<file path="src/rtl/pmic_sampler_if.sv">
// ADC serial pins plus the sample write port of pmic_sampler; master = sampler side.
interface pmic_sampler_if;
  logic        o_csn;
  logic        o_sck;
  logic        i_miso;
  logic        o_wr;
  logic [11:0] o_data;
  logic        o_overrun;

  modport master (
    output o_csn,
    output o_sck,
    input  i_miso,
    output o_wr,
    output o_data,
    output o_overrun
  );

  modport slave (
    input  o_csn,
    input  o_sck,
    output i_miso,
    input  o_wr,
    input  o_data,
    input  o_overrun
  );
endinterface

</file>
<file path="src/rtl/pmic_sampler.sv">
// PMod MIC ADC sampler: one 16-bit serial frame per interval, 12-bit sample strobed 33*CLKDIV+1 clocks after start.
// Frame occupies 34*CLKDIV+1 clocks; no backpressure, the downstream FIFO must take every o_wr.
module pmic_sampler #(
  parameter int CLKDIV = 4,
  parameter int LGINTV = 20
) (
  input  logic              i_clk,
  input  logic              i_rst_n,
  input  logic              i_en,
  input  logic [LGINTV-1:0] i_interval,
  pmic_sampler_if.master    bus
);

  typedef enum logic [1:0] {IDLE, START, SHIFT, STOP} state_t;

  localparam logic [7:0] HALF_LAST = 8'(CLKDIV - 1);

  state_t            state_q, state_d;
  logic [7:0]        cnt_q, cnt_d;
  logic [3:0]        bit_q, bit_d;
  logic [11:0]       shift_q, shift_d;
  logic [LGINTV-1:0] timer_q, timer_d;
  logic              csn_q, csn_d;
  logic              sck_q, sck_d;
  logic              wr_q, wr_d;
  logic              ovr_q, ovr_d;
  logic [11:0]       data_q, data_d;
  logic              miso_meta_q, miso_sync_q;

  logic phase_end;
  logic timer_zero;
  logic start;

  assign phase_end  = (cnt_q == HALF_LAST);
  assign timer_zero = (timer_q == '0);
  assign start      = (state_q == IDLE) && i_en && timer_zero;

  always_comb begin
    state_d = state_q;
    cnt_d   = cnt_q + 8'd1;
    bit_d   = bit_q;
    shift_d = shift_q;
    csn_d   = csn_q;
    sck_d   = sck_q;
    wr_d    = 1'b0;
    data_d  = data_q;
    case (state_q)
      IDLE: begin
        cnt_d = '0;
        csn_d = 1'b1;
        sck_d = 1'b1;
        if (start) begin
          state_d = START;
          csn_d   = 1'b0;
        end
      end
      START: begin
        if (phase_end) begin
          state_d = SHIFT;
          cnt_d   = '0;
          sck_d   = 1'b0;
        end
      end
      SHIFT: begin
        if (phase_end) begin
          cnt_d = '0;
          // Only the low 12 bits survive; the 4 leading zeros fall off the top.
          if (!sck_q) begin
            shift_d = {shift_q[10:0], miso_sync_q};
            sck_d   = 1'b1;
          end else if (bit_q == 4'd15) begin
            state_d = STOP;
            bit_d   = '0;
            csn_d   = 1'b1;
            wr_d    = 1'b1;
            data_d  = shift_q;
          end else begin
            bit_d = bit_q + 4'd1;
            sck_d = 1'b0;
          end
        end
      end
      STOP: begin
        if (phase_end) begin
          state_d = IDLE;
          cnt_d   = '0;
        end
      end
      default: state_d = IDLE;
    endcase
  end

  // A zero timer outside IDLE means the next start is already late.
  always_comb begin
    timer_d = timer_q;
    ovr_d   = ovr_q;
    if (!i_en) begin
      timer_d = '0;
      ovr_d   = 1'b0;
    end else begin
      if (start) begin
        timer_d = (i_interval == '0) ? '0 : i_interval - LGINTV'(1);
      end else if (!timer_zero) begin
        timer_d = timer_q - LGINTV'(1);
      end
      if (timer_zero && (state_q != IDLE)) begin
        ovr_d = 1'b1;
      end
    end
  end

  always_ff @(posedge i_clk or negedge i_rst_n) begin
    if (!i_rst_n) begin
      state_q     <= IDLE;
      cnt_q       <= '0;
      bit_q       <= '0;
      shift_q     <= '0;
      timer_q     <= '0;
      csn_q       <= 1'b1;
      sck_q       <= 1'b1;
      wr_q        <= 1'b0;
      ovr_q       <= 1'b0;
      data_q      <= '0;
      miso_meta_q <= 1'b0;
      miso_sync_q <= 1'b0;
    end else begin
      state_q     <= state_d;
      cnt_q       <= cnt_d;
      bit_q       <= bit_d;
      shift_q     <= shift_d;
      timer_q     <= timer_d;
      csn_q       <= csn_d;
      sck_q       <= sck_d;
      wr_q        <= wr_d;
      ovr_q       <= ovr_d;
      data_q      <= data_d;
      miso_meta_q <= bus.i_miso;
      miso_sync_q <= miso_meta_q;
    end
  end

  assign bus.o_csn     = csn_q;
  assign bus.o_sck     = sck_q;
  assign bus.o_wr      = wr_q;
  assign bus.o_data    = data_q;
  assign bus.o_overrun = ovr_q;

endmodule

</file>
<file path="src/flat_wrapper.sv">
// flat-port wrapper written by rule: the top's interface ports become plain ports
module pmic_sampler_flat 
#(
  parameter int CLKDIV = 4,
  parameter int LGINTV = 20
)
  (i_clk, i_rst_n, i_en, i_interval, bus_o_csn, bus_o_sck, bus_i_miso, bus_o_wr, bus_o_data, bus_o_overrun);
  pmic_sampler_if bus_i ();
  input  logic i_clk;
  input  logic i_rst_n;
  input  logic i_en;
  input  logic [LGINTV-1:0] i_interval;
  output wire logic [$bits(bus_i.o_csn)-1:0] bus_o_csn;
  output wire logic [$bits(bus_i.o_sck)-1:0] bus_o_sck;
  input wire logic [$bits(bus_i.i_miso)-1:0] bus_i_miso;
  output wire logic [$bits(bus_i.o_wr)-1:0] bus_o_wr;
  output wire logic [$bits(bus_i.o_data)-1:0] bus_o_data;
  output wire logic [$bits(bus_i.o_overrun)-1:0] bus_o_overrun;
  assign bus_o_csn = bus_i.o_csn;
  assign bus_o_sck = bus_i.o_sck;
  assign bus_i.i_miso = bus_i_miso;
  assign bus_o_wr = bus_i.o_wr;
  assign bus_o_data = bus_i.o_data;
  assign bus_o_overrun = bus_i.o_overrun;
  pmic_sampler #(.CLKDIV(CLKDIV), .LGINTV(LGINTV)) u_core (.i_clk(i_clk), .i_rst_n(i_rst_n), .i_en(i_en), .i_interval(i_interval), .bus(bus_i));
endmodule
</file>
<file path="config.mk">
export PLATFORM = ihp-sg13g2
export DESIGN_NAME = pmic_sampler_flat
export DESIGN_NICKNAME = d
export VERILOG_FILES = /design/src/rtl/pmic_sampler_if.sv /design/src/rtl/pmic_sampler.sv /design/src/flat_wrapper.sv
export SDC_FILE = /design/constraint.sdc
export NUM_CORES = 1
export LEC_CHECK = 0
export BUFFER_PORTS_ARGS = -buffer_cell sg13g2_buf_2
export CAP_MARGIN = 20
export CORE_ASPECT_RATIO = 1.25
export CORE_MARGIN = 20
export CORE_UTILIZATION = 58
export DETAILED_ROUTE_END_ITERATION = 6
export GPL_TIMING_DRIVEN = 1
export PLACE_DENSITY_LB_ADDON = 0.15
export SKIP_CTS_REPAIR_TIMING = 1
export SYNTH_ARGS = -nofsm -noshare
export SYNTH_HDL_FRONTEND = slang
export SYNTH_SLANG_ARGS = --single-unit
</file>
<file path="constraint.sdc">
create_clock -name i_clk -period 1.7 [get_ports i_clk]
set_input_delay 0.17 -clock i_clk [delete_from_list [all_inputs] [get_ports i_clk]]
set_output_delay 0.17 -clock i_clk [all_outputs]
set_load 0.05 [all_outputs]
</file>
<file path="ihp-sg13g2_excerpts/config.mk">
# From ihp-sg13g2/config.mk (excerpt)
# The design's config.mk overrides what is set with ?=.
export DONT_USE_CELLS += \
sg13g2_lgcp_1 \
sg13g2_sighold \
sg13g2_slgcp_1 \
sg13g2_dfrbp_2
export MIN_ROUTING_LAYER    ?= Metal2
export MAX_ROUTING_LAYER    ?= Metal5
</file>
<file path="ihp-sg13g2_excerpts/tech.lef">
# From ihp-sg13g2/lef/sg13g2_tech.lef (excerpt)
LAYER Metal2
  TYPE ROUTING ;
  DIRECTION VERTICAL ;
  PITCH 0.48 ;
  WIDTH 0.20 ;
END Metal2
LAYER Metal3
  TYPE ROUTING ;
  DIRECTION HORIZONTAL ;
  PITCH 0.42 ;
  WIDTH 0.20 ;
END Metal3
LAYER Metal4
  TYPE ROUTING ;
  DIRECTION VERTICAL ;
  PITCH 0.48 ;
  WIDTH 0.20 ;
END Metal4
LAYER Metal5
  TYPE ROUTING ;
  DIRECTION HORIZONTAL ;
  PITCH 0.42 ;
  WIDTH 0.20 ;
END Metal5
# From ihp-sg13g2/lef/sg13g2_stdcell.lef (excerpt)
SITE CoreSite
  CLASS CORE ;
  SIZE 0.48 BY 3.78 ;
END CoreSite
</file>
<file path="ihp-sg13g2_excerpts/setRC.tcl">
# From ihp-sg13g2/setRC.tcl (excerpt)
# Resistance in kohm and capacitance in pF, per um of wire. Final timing uses extracted values instead.
set_layer_rc -layer Metal2 -resistance 2.53519E-03 -capacitance 1.69121E-04
set_layer_rc -layer Metal3 -resistance 1.54329E-03 -capacitance 1.82832E-04
set_layer_rc -layer Metal4 -resistance 6.31424E-04 -capacitance 1.66454E-04
set_layer_rc -layer Metal5 -resistance 6.84051E-04 -capacitance 8.57431E-05
set_wire_rc -signal -resistance 2.07259E-03 -capacitance 1.73072E-04
set_wire_rc -clock -resistance 2.48603E-03 -capacitance 1.44812E-04
</file>
<file path="ihp-sg13g2_excerpts/cells.lib">
/* Parts of the Liberty data used for synthesis and timing (excerpt, values as in the source). It
   holds, for a selection of cell families, the type with the most instances after synthesis. Some
   cells of the worst setup path after layout are included. Some of that path's arcs have their
   delay table, with only the index points near the path's slews and loads. Other cells, attributes
   and tables are omitted. */
/* ihp-sg13g2/lib/sg13g2_stdcell_typ_1p20V_25C.lib */
library (sg13g2_stdcell_typ_1p20V_25C) {
  delay_model : table_lookup;
  capacitive_load_unit (1,pf);
  leakage_power_unit : "1pW";
  time_unit : "1ns";
  voltage_unit : "1V";
  nom_temperature : 25;
  nom_voltage : 1.2;
  operating_conditions (sg13g2_stdcell_typ_1p20V_25C) {
    process : 1;
    temperature : 25;
    voltage : 1.2;
  }
  lu_table_template (TIMING_DELAY_7x7ds1) {
    variable_1 : input_net_transition;
    variable_2 : total_output_net_capacitance;
  }
  cell (sg13g2_a21oi_1) {
    area : 9.072;
    pin (Y) {
      direction : "output";
      function : "!((A1*A2)+B1)";
      timing () {
        related_pin : "A2";
        timing_sense : negative_unate;
        timing_type : combinational;
        cell_rise (TIMING_DELAY_7x7ds1) {
          index_1 ("0.0186, 0.0966");
          index_2 ("0.001, 0.0234");
          values ( \
            "0.0549455, 0.186451", \
            "0.0831245, 0.219637" \
          );
        }
      }
    }
    pin (A1) {
      direction : "input";
      capacitance : 0.00301392;
    }
    pin (A2) {
      direction : "input";
      capacitance : 0.00304949;
    }
    pin (B1) {
      direction : "input";
      capacitance : 0.00287829;
    }
  }
  cell (sg13g2_buf_1) {
    area : 7.2576;
    pin (X) {
      direction : "output";
      function : "A";
      timing () {
        related_pin : "A";
        timing_sense : positive_unate;
        timing_type : combinational;
        cell_rise (TIMING_DELAY_7x7ds1) {
          index_1 ("0.174, 0.3294");
          index_2 ("0.001, 0.0234");
          values ( \
            "0.103788, 0.170779", \
            "0.132908, 0.202704" \
          );
        }
      }
    }
    pin (A) {
      direction : "input";
      capacitance : 0.00226339;
    }
  }
  cell (sg13g2_dfrbpq_1) {
    area : 48.9888;
    cell_leakage_power : 510.516;
    pin (Q) {
      direction : "output";
      function : "IQ";
      timing () {
        related_pin : "CLK";
        timing_sense : non_unate;
        timing_type : rising_edge;
        cell_fall (TIMING_DELAY_7x7ds1) {
          index_1 ("0.0186, 0.0966");
          index_2 ("0.001, 0.0234, 0.039");
          values ( \
            "0.154285, 0.209118, 0.243731", \
            "0.191894, 0.246853, 0.281603" \
          );
        }
      }
    }
    pin (CLK) {
      direction : "input";
      capacitance : 0.00276968;
    }
    pin (D) {
      direction : "input";
      capacitance : 0.00141962;
    }
    pin (RESET_B) {
      direction : "input";
      capacitance : 0.00508666;
    }
    ff (IQ,IQN) {
      clear : "RESET_B'";
      clocked_on : "CLK";
      next_state : "D";
    }
  }
  cell (sg13g2_mux2_1) {
    area : 18.144;
    cell_leakage_power : 246.339;
    pin (X) {
      direction : "output";
      function : "(!S*A0)+(S*A1)";
    }
    pin (A0) {
      direction : "input";
      capacitance : 0.00278055;
    }
    pin (A1) {
      direction : "input";
      capacitance : 0.00288461;
    }
    pin (S) {
      direction : "input";
      capacitance : 0.00505031;
    }
  }
  cell (sg13g2_nor2_1) {
    area : 7.2576;
    cell_leakage_power : 82.9235;
    pin (Y) {
      direction : "output";
      function : "!(A+B)";
    }
    pin (A) {
      direction : "input";
      capacitance : 0.00304068;
    }
    pin (B) {
      direction : "input";
      capacitance : 0.00291906;
    }
  }
  cell (sg13g2_nor4_2) {
    area : 21.7728;
    pin (Y) {
      direction : "output";
      function : "!(A+B+C+D)";
      timing () {
        related_pin : "B";
        timing_sense : negative_unate;
        timing_type : combinational;
        cell_rise (TIMING_DELAY_7x7ds1) {
          index_1 ("0.0186, 0.0966");
          index_2 ("0.001, 0.0468");
          values ( \
            "0.106402, 0.381209", \
            "0.131772, 0.407908" \
          );
        }
      }
    }
    pin (A) {
      direction : "input";
      capacitance : 0.00575888;
    }
    pin (B) {
      direction : "input";
      capacitance : 0.00571716;
    }
    pin (C) {
      direction : "input";
      capacitance : 0.00567206;
    }
    pin (D) {
      direction : "input";
      capacitance : 0.00553397;
    }
  }
  cell (sg13g2_o21ai_1) {
    area : 9.072;
    cell_leakage_power : 126.64;
    pin (Y) {
      direction : "output";
      function : "!((A1+A2)*B1)";
    }
    pin (A1) {
      direction : "input";
      capacitance : 0.00337155;
    }
    pin (A2) {
      direction : "input";
      capacitance : 0.0033406;
    }
    pin (B1) {
      direction : "input";
      capacitance : 0.00320963;
    }
  }
  cell (sg13g2_or4_1) {
    area : 14.5152;
    pin (X) {
      direction : "output";
      function : "(A+B+C+D)";
      timing () {
        related_pin : "D";
        timing_sense : positive_unate;
        timing_type : combinational;
        cell_fall (TIMING_DELAY_7x7ds1) {
          index_1 ("0.0966, 0.174, 0.3294");
          index_2 ("0.001, 0.0234");
          values ( \
            "0.166576, 0.253652", \
            "0.190548, 0.278023", \
            "0.228767, 0.317814" \
          );
        }
      }
    }
    pin (A) {
      direction : "input";
      capacitance : 0.00258785;
    }
    pin (B) {
      direction : "input";
      capacitance : 0.00249715;
    }
    pin (C) {
      direction : "input";
      capacitance : 0.00246439;
    }
    pin (D) {
      direction : "input";
      capacitance : 0.00238229;
    }
  }
}
</file>
# The excerpt's cells in the synthesized netlist

Cells by type:

| library cell     | number | total area (sq um) |
|---|---|---|
| dfrbpq_1         | 64     | 3,135.3 |
| nor2_1           | 28     | 203.2 |
| mux2_1           | 25     | 453.6 |
| o21ai_1          | 22     | 199.6 |
| a21oi_1          | 15     | 136.1 |
| nor4_2           | 4      | 87.1 |
| or4_1            | 4      | 58.1 |
| buf_1            | 1      | 7.3 |
| other types (22) | 153    | 1,576.6 |
| all cells        | 316    | 5,856.8 |

# Worst setup path after layout, arc by arc

Extracted parasitics: loads include the wires, and delays are computed at the effective capacitance, not at the whole load.

Kind: reg-to-reg
Launch clock arrival: 0.3244 ns

Arcs:

| library cell | arc    | transitions | wire delay to the input (ns) | slew at the input (ns) | fanout | output load (pF) | cell delay (ns) |
|---|---|---|---|---|---|---|---|
| dfrbpq_1     | CLK->Q | rise->fall  | 0.0000                       | 0.0296                 | 4      | 0.0200           | 0.2059 |
| nor3_2       | A->Y   | fall->rise  | 0.0001                       | 0.0689                 | 5      | 0.0221           | 0.1807 |
| nand3_1      | A->Y   | rise->fall  | 0.0004                       | 0.1685                 | 2      | 0.0086           | 0.1402 |
| or4_1        | D->X   | fall->fall  | 0.0001                       | 0.1120                 | 2      | 0.0137           | 0.2206 |
| nor4_2       | B->Y   | fall->rise  | 0.0002                       | 0.0761                 | 7      | 0.0309           | 0.3050 |
| buf_1        | A->X   | rise->rise  | 0.0003                       | 0.3074                 | 4      | 0.0203           | 0.1884 |
| nand2_1      | A->Y   | rise->fall  | 0.0002                       | 0.0937                 | 1      | 0.0046           | 0.0702 |
| a21oi_1      | A2->Y  | fall->rise  | 0.0000                       | 0.0503                 | 1      | 0.0025           | 0.0751 |

Arrival: 1.7117 ns
Data required time: 1.9000 ns
Path slack: 0.1883 ns

==> results.txt <==
count of cell types in the netlist: 30
max incr delay on CP: 0.30 ns
post-layout minimum cycle time: 1.51 ns
final setup fails: 0
die span in y: 152 um
worst-path cell chain: nor3_2, nand3_1, or4_1, nor4_2, buf_1, nand2_1, a21oi_1
mean post-synth cell area: 18.5 um^2
Post-DP HPWL: 6.99 mm
Total GRT Usage: 0.0672
Power Total: 4180 uW
final WL: 9.03 mm
Critical Path Fanout Max: 7
CTS tree: built
Layout area overhead: 14.7%
top cell type by total area after synthesis: dfrbpq_1
WP data arrival: 1.71 ns
wire length per cell: 23.2 um
post-layout util: 0.687
Final period util: 0.889
number of core rows: 29
Clock Path Buffers: 2
DRC Markers: 0
Req. time, crit path: 1.90 ns
Root Buffer: buf_4
max-slew violations: 0
ys flop type: dfrbpq_1
synthesized flop and latch total: 64
Final Hold Fails: 0
initial cell density of the core: 0.598
slew of the pin with the lowest slew margin: 0.307 ns
CTS clk-pin slew, worst paths: 0.03 ns
LEAKAGE: 0.235 uW
failing checks: fanout limit
Syn Nets: 340
PD cells: 622 nW/um^2
Worst-Skew Late Latency: 0.33 ns
cell with the most instances after synthesis: dfrbpq_1
Worst Skew: 0.00450 ns
DRT iter0 DRCs: 184
Die Area: 19800 um^2
CTS buffer count: 17
cell area after synthesis: 5860 um^2
Tapcell Cnt: 0
Die X-Extent: 130 um
n_diodes: 0
yosys warns: 1
core area: 9790 um^2
top cells by count, synth: 64 x dfrbpq_1, 28 x nor2_1, 25 x mux2_1
sequential area share after synthesis: 0.535
Routed Antenna Nets: 0
I/O Buffers: 39
crit path max-delay cell type: nor4_2
Remaining Overflow, GRT: 0
Sink Count: 64
unrepaired setup endpoints after global routing: no
CP bufs+invs: 1
global-route wire length before repair: 15.1 mm
Synth Instances: 316
largest net degree at the start of global routing: 17
CP delay by family, top: simple AND/OR/NAND/NOR gates
Setup CP Type: reg -> reg
CP endpoint kind: flop
max-cap viol count: 0
IO Count: 40
CTS H-tree depth: 4
Yosys top cell area share: 0.535
Area contributors post-synth: dfrbpq_1 54%, mux2_1 7.7%, xor2_1 4.0%
VDD IR max: 3440 uV
GPL Wtd Cong: 0.523
vias in the first global route: 2429
initial antenna violation count: 0
max_slew headroom: 0.877
DRT Pass-1 Iters: 4
fraction of layout cells with a size suffix above 1: 0.185
max-fanout violation count: 1
final net count: 415
status: finished, violations left
Startpoint Class: flop
worst hold-check path type: in -> reg
via count: 2386
f_max: 662 MHz
Fin Setup TNS: 0 ns
vias per inst: 6.13
[power breakdown]
part	switching, uW	internal (uW)
sequential	95.1	2250
combinational	411	332
clock	382	706
total	888	3290
[final cells by class]
| cell class | count | area (um^2) |
|---|---|---|
| flip-flops and latches | 64 | 3140 |
| fillers | 447 | 3070 |
| multi-input cells | 233 | 2570 |
| repair buffers | 64 | 559 |
| clock buffers | 17 | 392 |
| inverters | 11 | 59.9 |
[path summary, 6_finish.rpt]
check                                    from                    to  slack, ns  depth (start not counted)
hold / removal                           i_en  u_core.bus.o_overrun       0.05                          3
hold reg to reg            u_core.miso_meta_q    u_core.miso_sync_q       0.20                          0
min in group asynchronous             i_rst_n     u_core.timer_q[5]       0.06                          1
max in group asynchronous             i_rst_n       u_core.cnt_q[6]       1.10                          3
setup / recovery            u_core.timer_q[0]     u_core.timer_q[7]       0.19                          7
setup reg to reg            u_core.timer_q[0]     u_core.timer_q[7]       0.19                          7
[through the flow]
step	hold slack, ns	setup slack [ns]	area, um^2	cells
3_3_place_gp	0.187	0.211	6310	371
4_1_cts	-0.0850	0.194	6700	388
3_5_place_dp	0.190	0.211	6310	371
5_1_grt	0.0357	0.0337	6720	389
6_report	0.0490	0.188	6720	389
2_1_floorplan	0.184	0.375	5860	316
[cells by family (layout without fill, tap and decap cells)]
logic type	Yosys count	in the layout	synth area share
simple gates	135	135	0.217
flops	64	64	0.535
compound gates	42	42	0.0678
xor+xnor	31	31	0.0768
mux	25	25	0.0774
buf+inv	19	92	0.0251
[cell usage in the layout, fill, tap and decap left out, types with 15 or more instances in the layout]
master,count
a21oi_1,15
buf_1,19
buf_2,43
buf_8,16
dfrbpq_1,64
mux2_1,25
nand2_1,21
nor2_1,28
nor3_1,15
o21ai_1,22
xnor2_1,15
xor2_1,16
[worst register-to-register path: stages (launching register included)]
cell	delay [ns]
dfrbpq_1	0.21
nor3_2	0.18
nand3_1	0.14
or4_1	0.22
nor4_2	0.31
buf_1	0.19
nand2_1	0.07
a21oi_1	0.08
[flip-flops by register name, indices dropped and copies added, names as in the netlist, 2 cells and up]
| signal | cells |
|---|---|
| u_core.bit_q | 4 |
| u_core.cnt_q | 8 |
| u_core.timer_q | 20 |
| u_core.bus.o_data | 12 |
| u_core.shift_q | 12 |
| u_core.state_q | 2 |
[per-layer routing]
layer,wire length (um),global-route usage,up-vias
Metal4,194,0,0
Metal2,4950,0.178,1041
Metal1,-,-,1300
Metal3,3890,0.101,45
Metal5,0,0,-
(Power assumes the default switching activity.)
